### config.mk
export PLATFORM = ihp-sg13g2
export DESIGN_NAME = spike_rate_encoder_flat
export DESIGN_NICKNAME = d
export VERILOG_FILES = /design/src/rtl/snn_pkg.sv /design/src/rtl/spike_rate_encoder_if.sv /design/src/rtl/rate_channel.sv /design/src/rtl/spike_rate_encoder.sv /design/src/flat_wrapper.sv
export SDC_FILE = /design/constraint.sdc
export NUM_CORES = 1
export LEC_CHECK = 0
export ABC_AREA = 1
export BUFFER_PORTS_ARGS = -buffer_cell sg13g2_buf_4
export CORE_MARGIN = 17
export CORE_UTILIZATION = 52
export CTS_BUF_LIST = sg13g2_buf_4 sg13g2_buf_8 sg13g2_buf_16
export DETAILED_ROUTE_END_ITERATION = 10
export PLACE_DENSITY = 0.77
export SLEW_MARGIN = 20
export SYNTH_ARGS = -nofsm -noshare
export SYNTH_HDL_FRONTEND = slang
export SYNTH_SLANG_ARGS = --single-unit
export TNS_END_PERCENT = 10
### constraint.sdc
create_clock -name clk -period 0.9 [get_ports clk]
set_input_delay 0.09 -clock clk [delete_from_list [all_inputs] [get_ports clk]]
set_output_delay 0.09 -clock clk [all_outputs]
set_load 0.005 [all_outputs]
### src/rtl/snn_pkg.sv
// Shared sizing and state encoding for the spike rate encoder and its downstream network.
package snn_pkg;

  localparam int INT_W_DEF      = 3;
  localparam int WINDOW_DEF     = 16;
  localparam int REST_STEPS_DEF = 4;

  typedef enum logic [1:0] {
    ST_IDLE = 2'd0,
    ST_RUN  = 2'd1,
    ST_REST = 2'd2
  } enc_state_e;

  // One counter covers both the window and the rest period; never narrower than 1 bit.
  function automatic int cnt_width(input int window, input int rest);
    int m;
    m = window;
    if (rest > m) m = rest;
    if (m < 2) m = 2;
    return $clog2(m);
  endfunction

endpackage

### src/rtl/spike_rate_encoder_if.sv
// Sample handshake, step strobe and spike outputs between a sample source and the encoder.
interface spike_rate_encoder_if #(
  parameter int INT_W = 3
);
  logic             in_valid;
  logic             in_ready;
  logic [INT_W-1:0] in_x1;
  logic [INT_W-1:0] in_x2;
  logic [INT_W-1:0] in_x3;
  logic             step_en;
  logic             spike_1;
  logic             spike_2;
  logic             spike_3;
  logic             busy;
  logic             done;

  modport master (
    output in_valid, in_x1, in_x2, in_x3, step_en,
    input  in_ready, spike_1, spike_2, spike_3, busy, done
  );

  modport slave (
    input  in_valid, in_x1, in_x2, in_x3, step_en,
    output in_ready, spike_1, spike_2, spike_3, busy, done
  );
endinterface

### src/rtl/rate_channel.sv
// One rate-coding channel: phase accumulator whose carry-out is the registered spike.
module rate_channel
  import snn_pkg::*;
#(
  parameter int INT_W = INT_W_DEF
) (
  input  logic             clk,
  input  logic             rst,
  input  logic             clear_i,
  input  logic             step_i,
  input  logic [INT_W-1:0] x_i,
  output logic             spike_o
);

  logic [INT_W-1:0] acc_q, acc_d;
  logic             spike_q, spike_d;
  logic [INT_W:0]   sum;

  always_comb begin
    sum     = {1'b0, acc_q} + {1'b0, x_i};
    acc_d   = acc_q;
    spike_d = 1'b0;
    if (clear_i) begin
      acc_d = '0;
    end else if (step_i) begin
      acc_d   = sum[INT_W-1:0];
      spike_d = sum[INT_W];
    end
  end

  always_ff @(posedge clk) begin
    if (rst) begin
      acc_q   <= '0;
      spike_q <= 1'b0;
    end else begin
      acc_q   <= acc_d;
      spike_q <= spike_d;
    end
  end

  assign spike_o = spike_q;

endmodule

### src/rtl/spike_rate_encoder.sv
// Latches a 3-channel intensity sample and emits WINDOW steps of rate-coded spikes, then a rest period.
module spike_rate_encoder
  import snn_pkg::*;
#(
  parameter int INT_W      = INT_W_DEF,
  parameter int WINDOW     = WINDOW_DEF,
  parameter int REST_STEPS = REST_STEPS_DEF
) (
  input  logic                  clk,
  input  logic                  rst,
  spike_rate_encoder_if.slave   bus
);

  localparam int NUM_CH = 3;
  localparam int CNT_W  = cnt_width(WINDOW, REST_STEPS);
  localparam logic [CNT_W-1:0] WIN_LAST  = CNT_W'(WINDOW - 1);
  localparam logic [CNT_W-1:0] REST_LAST = CNT_W'(REST_STEPS - 1);
  localparam bit HAS_REST = (REST_STEPS > 0);

  enc_state_e                      state_q, state_d;
  logic [CNT_W-1:0]                cnt_q, cnt_d;
  logic                            done_q, done_d;
  logic [NUM_CH-1:0][INT_W-1:0]    x_q, x_d, x_in;
  logic                            ch_clear, ch_step;
  logic [NUM_CH-1:0]               spk;

  assign x_in = {bus.in_x3, bus.in_x2, bus.in_x1};

  always_comb begin
    state_d  = state_q;
    cnt_d    = cnt_q;
    done_d   = 1'b0;
    x_d      = x_q;
    ch_clear = 1'b0;
    ch_step  = 1'b0;
    unique case (state_q)
      ST_IDLE: begin
        if (bus.in_valid) begin
          x_d      = x_in;
          ch_clear = 1'b1;
          cnt_d    = '0;
          state_d  = ST_RUN;
        end
      end
      ST_RUN: begin
        if (bus.step_en) begin
          ch_step = 1'b1;
          if (cnt_q == WIN_LAST) begin
            cnt_d = '0;
            if (HAS_REST) begin
              state_d = ST_REST;
            end else begin
              state_d = ST_IDLE;
              done_d  = 1'b1;
            end
          end else begin
            cnt_d = cnt_q + 1'b1;
          end
        end
      end
      ST_REST: begin
        if (bus.step_en) begin
          if (cnt_q == REST_LAST) begin
            cnt_d   = '0;
            state_d = ST_IDLE;
            done_d  = 1'b1;
          end else begin
            cnt_d = cnt_q + 1'b1;
          end
        end
      end
      default: state_d = ST_IDLE;
    endcase
  end

  // Reset has priority over a same-edge accept, so a sample offered during reset is dropped.
  always_ff @(posedge clk) begin
    if (rst) begin
      state_q <= ST_IDLE;
      cnt_q   <= '0;
      done_q  <= 1'b0;
      x_q     <= '0;
    end else begin
      state_q <= state_d;
      cnt_q   <= cnt_d;
      done_q  <= done_d;
      x_q     <= x_d;
    end
  end

  for (genvar g = 0; g < NUM_CH; g++) begin : g_ch
    rate_channel #(.INT_W(INT_W)) u_ch (
      .clk     (clk),
      .rst     (rst),
      .clear_i (ch_clear),
      .step_i  (ch_step),
      .x_i     (x_q[g]),
      .spike_o (spk[g])
    );
  end

  assign bus.in_ready = (state_q == ST_IDLE) && !rst;
  assign bus.busy     = (state_q != ST_IDLE);
  assign bus.done     = done_q;
  assign bus.spike_1  = spk[0];
  assign bus.spike_2  = spk[1];
  assign bus.spike_3  = spk[2];

endmodule

### src/flat_wrapper.sv
// flat-port wrapper written by rule: the top's interface ports become plain ports
module spike_rate_encoder_flat import snn_pkg::*;
#(
  parameter int INT_W      = INT_W_DEF,
  parameter int WINDOW     = WINDOW_DEF,
  parameter int REST_STEPS = REST_STEPS_DEF
)
  (clk, rst, bus_in_valid, bus_in_x1, bus_in_x2, bus_in_x3, bus_step_en, bus_in_ready, bus_spike_1, bus_spike_2, bus_spike_3, bus_busy, bus_done);
  spike_rate_encoder_if #(.INT_W(INT_W)) bus_i ();
  input  logic clk;
  input  logic rst;
  input wire logic [$bits(bus_i.in_valid)-1:0] bus_in_valid;
  input wire logic [$bits(bus_i.in_x1)-1:0] bus_in_x1;
  input wire logic [$bits(bus_i.in_x2)-1:0] bus_in_x2;
  input wire logic [$bits(bus_i.in_x3)-1:0] bus_in_x3;
  input wire logic [$bits(bus_i.step_en)-1:0] bus_step_en;
  output wire logic [$bits(bus_i.in_ready)-1:0] bus_in_ready;
  output wire logic [$bits(bus_i.spike_1)-1:0] bus_spike_1;
  output wire logic [$bits(bus_i.spike_2)-1:0] bus_spike_2;
  output wire logic [$bits(bus_i.spike_3)-1:0] bus_spike_3;
  output wire logic [$bits(bus_i.busy)-1:0] bus_busy;
  output wire logic [$bits(bus_i.done)-1:0] bus_done;
  assign bus_i.in_valid = bus_in_valid;
  assign bus_i.in_x1 = bus_in_x1;
  assign bus_i.in_x2 = bus_in_x2;
  assign bus_i.in_x3 = bus_in_x3;
  assign bus_i.step_en = bus_step_en;
  assign bus_in_ready = bus_i.in_ready;
  assign bus_spike_1 = bus_i.spike_1;
  assign bus_spike_2 = bus_i.spike_2;
  assign bus_spike_3 = bus_i.spike_3;
  assign bus_busy = bus_i.busy;
  assign bus_done = bus_i.done;
  spike_rate_encoder #(.INT_W(INT_W), .WINDOW(WINDOW), .REST_STEPS(REST_STEPS)) u_core (.clk(clk), .rst(rst), .bus(bus_i));
endmodule
==> impl_metrics.py, run 1 <==
metrics = {
    "finish": {
        "fin_nets": 241,
        "n_antenna_cell": 0,
        "final_cell_mix": "tiehi, a21oi_1, buf_4, dfrbpq_1",
        "drive_above_1_share_pct": 24.8,
        "fillers": 230,
        "layout_commonest_cell": "tiehi",
        "area_growth_pct": 25.1,
        "instances_no_fill": 226,
    },
    "sta": {
        "fin_tns_setup_ns": -0.0448,
        "rsz0062_at_grt": "yes",
        "relSlewSlack_pct": 94.0,
        "finClkSkew_ns": 0.00726,
        "finalCritPeriodShare_pct": 102,
        "worst_slack_ns": -0.0144,
        "hold_viol_final": 0,
        "setup_viol": 5,
        "timing.fmax_mhz": 1090,
        "drv_fanout": 0,
        "period_needed_ns": 0.914,
        "slew_viol_final": 0,
        "worst_pin_slew_ns": 0.152,
        "hold_slack_ns": 0.0416,
    },
    "worst_hold_path": {
        "hold_path_class": "input port to register",
    },
    "clocking": {
        "cts_tree": "built",
        "ctsHoldBuffers": 0,
        "numCtsBuffers": 5,
        "htreeDepth": 2,
        "clock_path_buffers": 2,
        "cts.sinks": 28,
        "cts_root_buf": "buf_4",
        "clk_pin_slew_ns": 0.05,
        "clk_latency_ns": 0.20,
    },
    "grt": {
        "grt_pass1_vias": 1261,
        "grt_max_degree": 9,
        "grt_pass1_wl_um": 7560,
        "grtUsageTotal_pct": 6.12,
        "antenna_found_initial": 0,
        "grt-ovfl-total": 0,
    },
    "placement": {
        "io_buffer_count": 18,
        "dp_hpwl_um": 3520,
        "placed_cells": 221,
        "place_worst_setup_slack_ns": -0.00572,
        "gp_congestion": 0.479,
    },
    "yosys": {
        "syn_inst": 169,
        "netlist_area_um2": 2690,
        "ys.flop_type": "dfrbpq_1",
        "ys_warn_count": 1,
        "syn_area_per_cell_um2": 15.9,
        "synth-seq-cells": 28,
        "synthDistinctLibCells": 23,
        "ys_seq_area_share_pct": 51.0,
    },
    "power_and_ir_drop": {
        "irDropWorstVdd_mv": 10.7,
        "cellPowerDensity_nw_per_um2": 1000,
        "p_leak_nw": 116,
    },
    "critical_path": {
        "critPathMaxFanout": 6,
        "worstPathRequired_ns": 0.97,
        "crit_path_start_kind": "register",
        "cp.arrival_ns": 0.98,
        "path_class": "register to register",
        "worstSetupEndpointType": "register",
    },
    "detailed_routing": {
        "metal3_length_um": 1750,
        "routedWlPerCell_um": 19.5,
        "drt_iter0_markers": 66,
        "drt.antenna.violating_nets": 0,
        "wl_metal2_um": 2550,
        "totalWireLength_um": 4420,
        "metal4WireLength_um": 113,
        "viasPerCell": 5.31,
        "drtPass1Iterations": 4,
        "drc": 0,
        "vias": 1201,
    },
    "outcome": {
        "violations": "setup timing",
        "run_status": "finished, violations left",
    },
    "floorplanning": {
        "die_h_um": 106,
        "dieArea_um2": 11200,
        "fp.dieW_um": 106,
        "start_util_pct": 55.3,
        "tapCellCount": 0,
        "top_level_ports": 19,
        "core_area_um2": 4870,
        "rows": 18,
    },
    "job": {
        "drv_cap": 0,
    },
}
through the flow:
step	power, mW	cell area, um^2	utilization [%]
final	3.37	3360	69.1
after floorplan	2.59	2880	-
after detailed placement	2.89	3250	66.8
after CTS	3.35	3330	68.5
after global routing	3.54	3360	69.1
after global placement	2.85	3250	66.8
registers in the layout, summed over array words and instances (netlist names):
signal,flops
u_core.state_q,2
u_core.g_ch.u_ch.acc_q,9
u_core.g_ch.u_ch.spike_o,3
u_core.x_q,9
u_core.bus.done,1
u_core.cnt_q,4
worst paths after layout:
| check | from | slack [ns] | cells after the start | to |
|---|---|---|---|---|
| max reg2reg | u_core.state_q[0] | -0.01 | 7 | u_core.x_q[8] |
| min | rst | 0.04 | 2 | u_core.state_q[0] |
| max | u_core.state_q[0] | -0.01 | 7 | u_core.x_q[8] |
| min reg2reg | u_core.g_ch[2].u_ch.acc_q[0] | 0.31 | 2 | u_core.g_ch[2].u_ch.acc_q[0] |
where the power goes:
| part | switching (mW) | total, mW | internal, mW |
|---|---|---|---|
| clock | 0.253 | 0.459 | 0.206 |
| sequential | 0.118 | 2.05 | 1.93 |
| combinational | 0.453 | 0.866 | 0.413 |
synth_stat cells, types with 2 or more instances:
master | n | share of area (%)
inv_2 | 2 | 0.54
nor2_2 | 5 | 2.0
nand3_1 | 4 | 1.3
inv_1 | 20 | 4.0
dfrbpq_1 | 28 | 51
xnor2_1 | 4 | 2.2
a21oi_1 | 25 | 8.4
o21ai_1 | 18 | 6.1
nor2_1 | 5 | 1.3
nand2_1 | 21 | 5.7
nor2b_1 | 3 | 1.0
nand2b_1 | 6 | 2.0
and3_1 | 3 | 1.4
nor3_1 | 3 | 1.0
a21oi_2 | 4 | 2.2
buf_8 | 3 | 2.6
xor2_1 | 9 | 4.9
worst max-delay path: stages, from the launching register on:
cell,delay (ns)
dfrbpq_2,0.22
nor2_2,0.09
inv_2,0.06
nor2_2,0.11
buf_8,0.11
buf_8,0.07
o21ai_1,0.05
a21oi_1,0.07
final cells by class:
type	instances	area (um^2)	share of cell area (%)
flip-flops and latches	28	1380	41.0
multi-input cells	113	1120	33.2
repair buffers	29	450	13.4
tie cells	28	203	6.04
inverters	23	140	4.15
clock buffers	5	72.6	2.16
layer usage:
metal | vias to the layer above | global-route usage [%] | share of wire [%]
Metal5 | - | 0 | 0
Metal4 | 0 | 0 | 2.6
Metal3 | 27 | 8.97 | 40
Metal2 | 518 | 16.4 | 58
Metal1 | 656 | - | -
kinds of logic after synthesis:
group	after synthesis	share of synthesized area, %
AND/OR/NAND/NOR	53	17.1
AO/OA/AOI/OAI	47	16.7
flip-flops	28	51.0
buffers and inverters	27	7.89
XOR/XNOR	13	7.02
other	1	0.270
what timing repair did:
item,in CTS,in global routing
gates cloned,0,0
pin swaps,0,2
resized for setup,3,10
setup endpoints to repair,10,25
setup buffers,0,0
Note: power is estimated with default switching activity, not from simulation.
==> run 2, diff against run 1 <==
BUFFER_PORTS_ARGS = -buffer_cell sg13g2_buf_2   (was -buffer_cell sg13g2_buf_4)
==> impl_metrics.py, run 2 (synthesis results as in run 1) <==
metrics = {
    "power_and_ir_drop": {
        "irDropWorstVdd_mv": 8.62,
        "cellPowerDensity_nw_per_um2": 1020,
        "fin_total_pwr_mw": 3.44,
        "p_leak_nw": 112,
    },
    "sta": {
        "drv_fanout": 0,
        "relSlewSlack_pct": 93.5,
        "finClkSkew_ns": 0.00361,
        "hold_viol_final": 0,
        "worst_pin_slew_ns": 0.162,
        "worst_slack_ns": -0.0533,
        "timing.fmax_mhz": 1050,
        "slew_viol_final": 0,
        "finalCritPeriodShare_pct": 106,
        "fin_tns_setup_ns": -0.334,
        "rsz0062_at_grt": "yes",
        "setup_viol": 19,
        "period_needed_ns": 0.953,
        "hold_slack_ns": 0.0547,
    },
    "outcome": {
        "run_status": "finished, violations left",
        "violations": "setup timing",
    },
    "floorplanning": {
        "tapCellCount": 0,
        "dieArea_um2": 11200,
        "rows": 18,
        "top_level_ports": 19,
        "die_h_um": 106,
        "start_util_pct": 55.3,
        "fp.dieW_um": 106,
        "core_area_um2": 4870,
    },
    "finish": {
        "n_antenna_cell": 0,
        "instances_no_fill": 236,
        "final_cell_mix": "tiehi, dfrbpq_1, a21oi_1, buf_2, inv_1",
        "utilization_pct": 69.1,
        "drive_above_1_share_pct": 24.2,
        "reg_top3": "u_core.g_ch.u_ch.acc_q (9), u_core.x_q (9), u_core.cnt_q (4)",
        "layout_commonest_cell": "tiehi",
        "area_growth_pct": 25.0,
        "final_cell_area_um2": 3360,
        "fin_nets": 251,
    },
    "clocking": {
        "cts_tree": "built",
        "cts_root_buf": "buf_4",
        "cts.sinks": 28,
        "clk_pin_slew_ns": 0.05,
        "numCtsBuffers": 5,
        "htreeDepth": 2,
        "clock_path_buffers": 2,
        "clk_latency_ns": 0.20,
    },
    "critical_path": {
        "cp_num_buf_inv": 1,
        "cpLargestDelayFamily": "simple AND/OR/NAND/NOR gates",
        "path_class": "register to register",
        "cp.arrival_ns": 1.03,
        "critical_path.most_common_cell": "nor2b_1",
        "critPathMaxFanout": 3,
        "slowest_delay_ns": 0.21,
        "crit_slowest_cell": "dfrbpq_2",
        "worstPathRequired_ns": 0.98,
        "crit_chain": "buf_8 -> xnor2_1 -> nor2b_1 -> nor2b_1 -> nand3_1 -> nand2_1 -> a21oi_2",
        "crit_path_start_kind": "register",
        "worstSetupEndpointType": "register",
    },
    "placement": {
        "dp_hpwl_um": 3320,
        "placed_cells": 226,
        "io_buffer_count": 18,
        "gp_congestion": 0.468,
        "detailed_place.area_um2": 3130,
        "place_worst_setup_slack_ns": -0.0651,
    },
    "detailed_routing": {
        "drtPass1Iterations": 4,
        "drt_iter0_markers": 84,
        "metal4WireLength_um": 122,
        "viasPerCell": 5.23,
        "vias": 1235,
        "metal3_length_um": 1750,
        "routedWlPerCell_um": 18.6,
        "wl_metal2_um": 2520,
        "totalWireLength_um": 4380,
        "drt.antenna.violating_nets": 0,
        "drc": 0,
    },
    "grt": {
        "grt_max_degree": 9,
        "grt_pass1_vias": 1251,
        "antenna_found_initial": 0,
        "grt-ovfl-total": 0,
        "grt_pass1_wl_um": 7170,
        "grtUsageTotal_pct": 5.82,
    },
    "job": {
        "drv_cap": 0,
    },
    "worst_hold_path": {
        "hold_path_class": "input port to register",
    },
}
## run 2: worst paths after layout
| kind | from | endpoint | slack (ns) | cells past startpoint |
|---|---|---|---|---|
| min reg2reg | u_core.g_ch[2].u_ch.acc_q[0] | u_core.g_ch[2].u_ch.acc_q[0] | 0.31 | 2 |
| max reg2reg | u_core.state_q[1] | u_core.state_q[0] | -0.05 | 7 |
| min | bus_in_x1[1] | u_core.x_q[1] | 0.05 | 3 |
| max | u_core.state_q[1] | u_core.state_q[0] | -0.05 | 7 |
## run 2: worst register-to-register path: cells and delay by family, from the launching register on
kind | cells | stage delay (ns)
flops | 1 | 0.21
xor+xnor | 1 | 0.12
buf+inv | 1 | 0.08
compound gates | 1 | 0.06
simple gates | 4 | 0.37
## run 2: where the power goes
group          switching (mW)  total (mW)  internal, mW
combinational           0.496       0.950         0.454
clock                   0.248       0.453         0.206
sequential              0.109        2.03          1.92
## run 2: area by class of cell
cell class | count | area [um^2]
inverters | 23 | 134
repair buffers | 39 | 437
fillers | 246 | 1500
clock buffers | 5 | 72.6
flip-flops and latches | 28 | 1380
multi-input cells | 113 | 1140
tie cells | 28 | 203
## run 2: what timing repair did
action / in CTS / in global routing
endpoints found under the setup margin: 19 / 27
pin swaps: 4 / 2
setup buffers: 5 / 0
gates resized for setup: 13 / 8
hold buffers: 0 / 0
## run 2: metal layers
metal	track usage [%]	share of wire (%)
Metal5	0	0
Metal4	0	2.8
Metal3	8.28	40
Metal2	15.9	57
==> run 3, diff against run 2 <==
CORE_UTILIZATION = 57   (was 52)
PLACE_DENSITY = 0.8   (was 0.77)
clock period = 0.94 ns   (was 0.9 ns; I/O delays follow)
==> impl_metrics.py, run 3 (synthesis results as in run 1) <==
metrics = {
    "outcome": {
        "run_status": "finished clean",
    },
    "detailed_routing": {
        "totalWireLength_um": 4130,
        "viasPerCell": 5.19,
        "drtPass1Iterations": 4,
        "drc": 0,
        "vias": 1193,
        "drt_iter0_markers": 53,
        "drt.antenna.violating_nets": 0,
        "routedWlPerCell_um": 18.0,
    },
    "critical_path": {
        "slowest_delay_ns": 0.22,
        "worstSetupEndpointType": "register",
        "critPathMaxFanout": 6,
        "critical_path.most_common_cell": "nor2_2",
        "path_class": "register to register",
        "cp.arrival_ns": 0.98,
        "worstPathRequired_ns": 1.01,
        "crit_slowest_cell": "dfrbpq_2",
        "crit_path_start_kind": "register",
        "crit_chain": "nor2_2 -> inv_2 -> nor2_2 -> buf_2 -> o21ai_1 -> a21oi_1",
    },
    "floorplanning": {
        "core_area_um2": 4380,
        "dieArea_um2": 10500,
        "tapCellCount": 0,
        "rows": 17,
        "start_util_pct": 61.4,
        "die_h_um": 103,
        "fp.dieW_um": 103,
        "top_level_ports": 19,
    },
    "sta": {
        "fin_tns_setup_ns": 0,
        "slew_viol_final": 0,
        "period_needed_ns": 0.919,
        "timing.fmax_mhz": 1090,
        "hold_viol_final": 0,
        "finClkSkew_ns": 0.00159,
        "worst_pin_slew_ns": 0.157,
        "setup_viol": 0,
        "finalCritPeriodShare_pct": 97.8,
        "relSlewSlack_pct": 93.7,
        "drv_fanout": 0,
        "rsz0062_at_grt": "yes",
    },
    "clocking": {
        "clk_latency_ns": 0.19,
        "clock_path_buffers": 2,
        "cts_tree": "built",
        "cts_root_buf": "buf_4",
        "numCtsBuffers": 5,
        "cts.sinks": 28,
        "clk_pin_slew_ns": 0.05,
        "htreeDepth": 2,
    },
    "placement": {
        "dp_hpwl_um": 3240,
        "gp_congestion": 0.455,
        "placed_cells": 220,
        "io_buffer_count": 18,
    },
    "worst_hold_path": {
        "hold_path_class": "input port to register",
    },
    "power_and_ir_drop": {
        "irDropWorstVdd_mv": 12.7,
        "internal_power_mw": 2.36,
        "cellPowerDensity_nw_per_um2": 969,
        "p_leak_nw": 88.9,
        "pwr-share-comb_pct": 23.6,
        "pwr-share-seq_pct": 62.6,
        "switching_share_pct": 24.2,
        "p_sw_uw": 755,
        "clkPwrFrac_pct": 13.8,
    },
    "grt": {
        "grt_max_degree": 9,
        "grtUsageTotal_pct": 5.83,
        "grt_pass1_vias": 1197,
        "grt_pass1_wl_um": 6840,
        "grt-ovfl-total": 0,
        "antenna_found_initial": 0,
    },
    "finish": {
        "utilization_pct": 73.5,
        "reg_top3": "u_core.g_ch.u_ch.acc_q (9), u_core.x_q (9), u_core.cnt_q (4)",
        "area_growth_pct": 19.8,
        "n_antenna_cell": 0,
        "final_cell_mix": "tiehi, dfrbpq_1, a21oi_1, buf_2, inv_1",
        "drive_above_1_share_pct": 20.4,
        "fin_nets": 245,
        "instances_no_fill": 230,
        "layout_commonest_cell": "tiehi",
    },
    "job": {
        "drv_cap": 0,
    },
}
## run 3: changes by cell type in the layout (fill, tap and decap cells not counted), sizes merged
cell  before  now
buf       44   38
## run 3: timing repair
action | CTS | global route
endpoints found under the setup margin | 9 | 16
pin swaps | 0 | 6
setup buffers | 0 | 5
hold buffers | 0 | 0
resized for setup | 4 | 6
## run 3: layer usage
metal / wire [um] / global-route usage, % / vias to the layer above
Metal2: 2420 / 16.1 / 494
Metal3: 1570 / 8.19 / 35
Metal4: 142 / 0.139 / 0
Metal5: 0 / 0 / -
Metal1: - / - / 664
## run 3: worst paths after layout
check	to	cells after the start	from	slack, ns
max	u_core.x_q[5]	6	u_core.state_q[0]	0.02
min	u_core.x_q[2]	3	bus_in_x1[2]	0.06
max reg2reg	u_core.x_q[5]	6	u_core.state_q[0]	0.02
min reg2reg	u_core.g_ch[0].u_ch.acc_q[0]	2	u_core.g_ch[0].u_ch.acc_q[0]	0.31
## run 3: area by class of cell
cell class / count / area (um^2)
fillers: 210 / 1160
inverters: 23 / 134
multi-input cells: 113 / 1110
tie cells: 28 / 203
flip-flops and latches: 28 / 1380
repair buffers: 33 / 327
clock buffers: 5 / 72.6
## run 3: power groups by stage
stage	sequential (mW)	combinational, mW	clock, mW
2_1_floorplan	1.94	0.532	0
3_3_place_gp	1.96	0.640	0
3_5_place_dp	1.97	0.664	0
4_1_cts	1.95	0.682	0.445
5_1_grt	1.97	0.825	0.489
6_report	1.95	0.736	0.429
## run 3: metrics by stage
stage / setup slack (ns) / total power [mW] / area [um^2] / hold WS (ns)
after floorplan: 0.109 / 2.48 / 2880 / 0.147
after global placement: 0.0414 / 2.60 / 3070 / 0.259
after detailed placement: -0.0245 / 2.63 / 3070 / 0.265
after CTS: 0.00679 / 3.08 / 3150 / 0.0561
after global routing: -0.0344 / 3.28 / 3220 / 0.0518
final: 0.0207 / 3.12 / 3220 / 0.0602
## run 3: critical path: cells and delay by family, from the launching register on
| kind | cells | cell delay (ns) |
|---|---|---|
| buffers and inverters | 2 | 0.20 |
| and+or+nand+nor | 2 | 0.21 |
| AOI/OAI and AO/OA | 2 | 0.16 |
| DFF | 1 | 0.22 |
